===== config.mk =====
export PLATFORM = ihp-sg13g2
export DESIGN_NAME = matrix_io_controller
export DESIGN_NICKNAME = d
export VERILOG_FILES = /design/src/rtl/matrix_io_controller.sv
export SDC_FILE = /design/constraint.sdc
export NUM_CORES = 2
export LEC_CHECK = 0
export ABC_AREA = 1
export BUFFER_PORTS_ARGS = -buffer_cell sg13g2_buf_4
export CAP_MARGIN = 20
export CORE_MARGIN = 17
export CORE_UTILIZATION = 55
export CTS_CLUSTER_SIZE = 5
export DETAILED_ROUTE_END_ITERATION = 10
export PLACE_DENSITY = 0.81
export SLEW_MARGIN = 20
export SYNTH_ARGS = -nofsm -noshare
export SYNTH_HDL_FRONTEND = slang
export SYNTH_SLANG_ARGS = --single-unit

===== constraint.sdc =====
create_clock -name clk -period 30.7 [get_ports clk]
set_input_delay 4.605 -clock clk [delete_from_list [all_inputs] [get_ports clk]]
set_output_delay 4.605 -clock clk [all_outputs]
set_load 0.01 [all_outputs]

===== src/rtl/matrix_io_controller.sv =====
// matrix_io_controller: command/operand sequencer feeding the matrix ALU and streaming its result
module matrix_io_controller #(
  parameter int ELEM_W = 8,
  parameter int MAX_N  = 5
) (
  input  logic                            clk,
  input  logic                            rst,
  input  logic                            cmd_valid,
  output logic                            cmd_ready,
  input  logic [2:0]                      cmd_opcode,
  input  logic [2:0]                      cmd_n,
  input  logic [ELEM_W-1:0]               cmd_f,
  input  logic                            in_valid,
  output logic                            in_ready,
  input  logic [ELEM_W-1:0]               in_data,
  output logic [MAX_N*MAX_N*ELEM_W-1:0]   A_flat,
  output logic [MAX_N*MAX_N*ELEM_W-1:0]   B_flat,
  output logic [ELEM_W-1:0]               f,
  output logic [2:0]                      opcode,
  input  logic [MAX_N*MAX_N*ELEM_W-1:0]   C_flat,
  input  logic                            alu_ovf,
  input  logic                            alu_done,
  output logic                            out_valid,
  input  logic                            out_ready,
  output logic [ELEM_W-1:0]               out_data,
  output logic                            out_last,
  output logic                            out_ovf,
  output logic                            err
);
  localparam int FW = MAX_N * MAX_N * ELEM_W;
  typedef enum logic [2:0] {IDLE, LOAD_A, LOAD_B, EXEC, SEND} state_t;
  state_t            state_q, state_d;
  logic [2:0]        op_q, op_d, n_q, n_d, row_q, row_d, col_q, col_d, row_nx, col_nx;
  logic [ELEM_W-1:0] f_q, f_d, od_q, od_d;
  logic [FW-1:0]     a_q, a_d, b_q, b_d, res_q, res_d;
  logic              ovf_q, ovf_d, ol_q, ol_d, err_q, err_d;
  logic [3:0]        tmr_q, tmr_d;
  logic [7:0]        sel, sel_nx;
  logic              cmd_ok, col_wrap, last_el, last_nx, two_op;
  assign cmd_ok    = cmd_n != 3'd0 && cmd_n <= 3'(MAX_N) && cmd_opcode != 3'd0;
  assign col_wrap  = col_q == n_q - 3'd1;
  assign row_nx    = col_wrap ? row_q + 3'd1 : row_q;
  assign col_nx    = col_wrap ? 3'd0 : col_q + 3'd1;
  assign last_el   = col_wrap && row_q == n_q - 3'd1;
  assign last_nx   = col_nx == n_q - 3'd1 && row_nx == n_q - 3'd1;
  assign sel       = 8'((int'(row_q) * MAX_N + int'(col_q)) * ELEM_W);
  assign sel_nx    = 8'((int'(row_nx) * MAX_N + int'(col_nx)) * ELEM_W);
  assign two_op    = op_q == 3'd1 || op_q == 3'd2 || op_q == 3'd3;
  assign cmd_ready = state_q == IDLE;
  assign in_ready  = state_q == LOAD_A || state_q == LOAD_B;
  assign out_valid = state_q == SEND;
  assign opcode    = state_q == EXEC ? op_q : 3'd0;
  assign out_ovf   = state_q == SEND && ovf_q;
  assign A_flat    = a_q;
  assign B_flat    = b_q;
  assign f         = f_q;
  assign out_data  = od_q;
  assign out_last  = ol_q;
  assign err       = err_q;
  // Next-state: command intake, row-major operand fill, ALU wait with timeout, result streaming
  always_comb begin
    state_d = state_q;
    op_d    = op_q;
    n_d     = n_q;
    f_d     = f_q;
    a_d     = a_q;
    b_d     = b_q;
    res_d   = res_q;
    ovf_d   = ovf_q;
    row_d   = row_q;
    col_d   = col_q;
    tmr_d   = tmr_q;
    od_d    = od_q;
    ol_d    = ol_q;
    err_d   = 1'b0;
    unique case (state_q)
      IDLE: if (cmd_valid) begin
        if (cmd_ok) begin
          op_d    = cmd_opcode;
          n_d     = cmd_n;
          f_d     = cmd_f;
          a_d     = '0;
          b_d     = '0;
          res_d   = '0;
          ovf_d   = 1'b0;
          od_d    = '0;
          ol_d    = 1'b0;
          row_d   = 3'd0;
          col_d   = 3'd0;
          state_d = LOAD_A;
        end else begin
          err_d = 1'b1;
        end
      end
      LOAD_A, LOAD_B: if (in_valid) begin
        if (state_q == LOAD_A) a_d[sel +: ELEM_W] = in_data;
        else b_d[sel +: ELEM_W] = in_data;
        row_d = last_el ? 3'd0 : row_nx;
        col_d = last_el ? 3'd0 : col_nx;
        tmr_d = 4'd0;
        if (last_el) state_d = (state_q == LOAD_A && two_op) ? LOAD_B : EXEC;
      end
      EXEC: begin
        tmr_d = tmr_q + 4'd1;
        if (alu_done) begin
          res_d   = C_flat;
          ovf_d   = alu_ovf;
          od_d    = C_flat[ELEM_W-1:0];
          ol_d    = op_q == 3'd7 || n_q == 3'd1;
          row_d   = 3'd0;
          col_d   = 3'd0;
          state_d = SEND;
        end else if (tmr_q == 4'd15) begin
          err_d   = 1'b1;
          state_d = IDLE;
        end
      end
      SEND: if (out_ready) begin
        if (ol_q) begin
          od_d    = '0;
          ol_d    = 1'b0;
          state_d = IDLE;
        end else begin
          row_d = row_nx;
          col_d = col_nx;
          od_d  = res_q[sel_nx +: ELEM_W];
          ol_d  = last_nx;
        end
      end
      default: state_d = IDLE;
    endcase
  end
  // State and datapath registers
  always_ff @(posedge clk or posedge rst) begin
    if (rst) begin
      state_q <= IDLE;
      op_q    <= '0;
      n_q     <= '0;
      f_q     <= '0;
      a_q     <= '0;
      b_q     <= '0;
      res_q   <= '0;
      ovf_q   <= 1'b0;
      row_q   <= '0;
      col_q   <= '0;
      tmr_q   <= '0;
      od_q    <= '0;
      ol_q    <= 1'b0;
      err_q   <= 1'b0;
    end else begin
      state_q <= state_d;
      op_q    <= op_d;
      n_q     <= n_d;
      f_q     <= f_d;
      a_q     <= a_d;
      b_q     <= b_d;
      res_q   <= res_d;
      ovf_q   <= ovf_d;
      row_q   <= row_d;
      col_q   <= col_d;
      tmr_q   <= tmr_d;
      od_q    <= od_d;
      ol_q    <= ol_d;
      err_q   <= err_d;
    end
  end
endmodule


==> results_dict.tcl <==
set metrics [dict create \
    routed_wl_um 156000 \
    p_leak_nw 2400 \
    finalClockSkew_ns 0.0208 \
    switching_share_pct 29.1 \
    synth.yosys.seq_area_share_pct 55.9 \
    grt_pass1_vias 26540 \
    hold_buffers 0 \
    p_seq_share_pct 39.6 \
    cell_internal_pwr_mw 2.63 \
    clk-insertion-delay-late_ns 0.40 \
    post-place-ws_ns 23.26 \
    root_buffer "buf_16" \
    final_cells 4056 \
    drt_first_iter_violations 1827 \
    critPathCaptureType "register" \
    status "finished with violations" \
    fin_util_pct 73.3 \
    drv_fanout 1 \
    holdWs_ns 0.288 \
    switchingPower_mw 1.08 \
    cap_violations 0 \
    boundaryPins 654 \
    mostFrequentLayoutCell "buf_4" \
    drc 0 \
    crit_path_max_fanout 8 \
    crit_family "simple AND/OR/NAND/NOR gates" \
    power_frac_comb_pct 29.0 \
    setup_viol 0 \
    p_per_area_nw_per_um2 50.8 \
    syn_avg_cell_area_um2 17.8 \
    grt.total_usage_pct 15.9 \
    dpl_cell_area_um2 65200 \
    postRouteAntennaNets 0 \
    wl_per_cell_um 38.4 \
    synth-seq-cells 638 \
    busiest_layer "Metal2" \
    slowest_delay_ns 0.73 \
    fin_ws_ns 23.45 \
    via_count 26198 \
    setup_tns_ns 0 \
    die_w_um 353 \
    ys.flop_type "dfrbpq_1" \
    crit_required_ns 30.97 \
    path_cells "buf_4, inv_1, a221oi_1, a21o_1, nand2_1, nor3_1, inv_1, buf_1, nor3_1, mux2_1" \
    violations "max-fanout violations" \
    period_minus_slack_ns 7.25 \
    max_slew_margin_pct 62.4 \
    yosysUniqueCellTypes 36 \
    tap_cells 0 \
    dp.cells 3878 \
    grt_max_degree 17 \
    final_cell_mix "buf_4, dfrbpq_1, nand2_1" \
    die-area_um2 125000 \
    metal2_usage_pct 34.3 \
    worstSetupPathType "in2reg" \
    first_pass_iters 5 \
    synth_nets 3368 \
    metal4_usage_pct 0.260 \
    rsz0062_at_grt "false" \
    yosys_warnings 1 \
    startpoint_type "input port" \
    ir_drop_v 0.000990 \
    worst_pin_slew_ns 0.942 \
    gp_congestion 0.630 \
    initial_core_util_pct 56.0 \
    cts_htree_levels 5 \
    syn_area_um2 55900 \
    grt-ovfl-total 0 \
    ctsLongestPathBuffers 4 \
    grt_pass1_wl_um 225000 \
    finalHoldViolations 0 \
    core_um2 99800 \
    cp.buffers_inverters 4 \
    p_clk_share_pct 31.3 \
    fmax_mhz 138 \
    post-route-period-util_pct 23.6 \
    antennaDiodeCount 0 \
    vias_per_cell 6.46 \
    drive_gt1_share_pct 22.7 \
    num_rows 83 \
    drv_slew 0 \
    crit_slowest_cell "nor3_1" \
    ctsResizeCount 0 \
    hp-class "reg2reg" \
    antenna_found_initial 0 \
    crit_arrival_ns 7.52 \
    cts_sinks 638 \
    power_mw 3.72 \
    port-buffer-count 653 \
    metal3_usage_pct 29.1 \
    fin_nets 4286 \
    cts_setup_buffers 0 \
    post-dp-hpwl_um 117000 \
    stdcell_area_um2 73200 \
    cts.clk_slew.worst_paths_ns 0.02 \
    numCtsBuffers 177 \
    die_y_um 353 \
    area_growth_pct 30.9 \
    synth_cells 3139 \
    cts_tree "built" \
]
worst paths after layout:
kind / slack, ns / to / start / cells past startpoint
setup / recovery: 23.45 / B_flat[36] / cmd_opcode[1] / 10
hold / removal: 0.29 / A_flat[1] / A_flat[1] / 2
setup reg to reg: 26.92 / out_data[2] / n_q[0] / 20
hold reg to reg: 0.29 / A_flat[1] / A_flat[1] / 2
max in group asynchronous: 24.14 / B_flat[14] / rst / 10
min in group asynchronous: 4.71 / B_flat[178] / rst / 3
power groups by stage:
stage,Combinational (mW),Clock [mW],Sequential [mW]
after global placement,1.02,0,1.47
after global routing,1.16,1.20,1.48
after CTS,1.06,1.16,1.47
after detailed placement,1.03,0,1.47
final,1.08,1.17,1.47
after floorplan,0.754,0,1.50
area by class of cell:
cell class	count	area [um^2]
Sequential cell	638	31300
Timing Repair Buffer	1000	12000
Fill cell	3809	26600
Clock inverter	1	7.26
Multi-Input combinational cell	1962	20300
Clock buffer	177	8030
Inverter	278	1630
cells in the mapped netlist, drive strengths merged, types with 14 or more instances:
cell type | n | share of area [%]
o21ai | 322 | 5.2
nand2 | 409 | 5.4
dfrbpq | 638 | 56
nand2b | 15 | 0.25
inv | 278 | 2.9
a21oi | 110 | 1.8
buf | 261 | 4.9
nor3 | 80 | 1.6
mux2 | 344 | 11
and2 | 14 | 0.23
nor2b | 22 | 0.41
nand4 | 21 | 0.41
nor2 | 267 | 3.6
nand3 | 315 | 5.1
nor4 | 16 | 0.45
worst min-delay path, cell delays in order (launching register included):
cell and delay [ns]:
dfrbpq_1 0.17, nand2_1 0.04, o21ai_1 0.04
kinds of logic after synthesis:
kind of cell	count (synthesis)	share of synthesized area (%)
DFF	638	55.9
AOI/OAI and AO/OA	441	7.22
muxes	344	11.2
xor gates and xnor gates	17	0.441
and+or+nand+nor	1160	17.5
buffers and inverters	539	7.84
per-layer routing:
layer	wire length, um	part of all wire (%)
Metal5	1080	0.69
Metal3	79300	51
Metal2	70400	45
Metal4	4890	3.1
registers in the layout, indices dropped and copies added, names as in the netlist:
name	flops
ovf_q	1
B_flat	200
col_q	3
row_q	3
res_q	200
state_q	3
f	8
err	1
op_q	3
tmr_q	4
n_q	3
A_flat	200
out_data	8
out_last	1
Note: power is estimated with default switching activity, not from simulation.
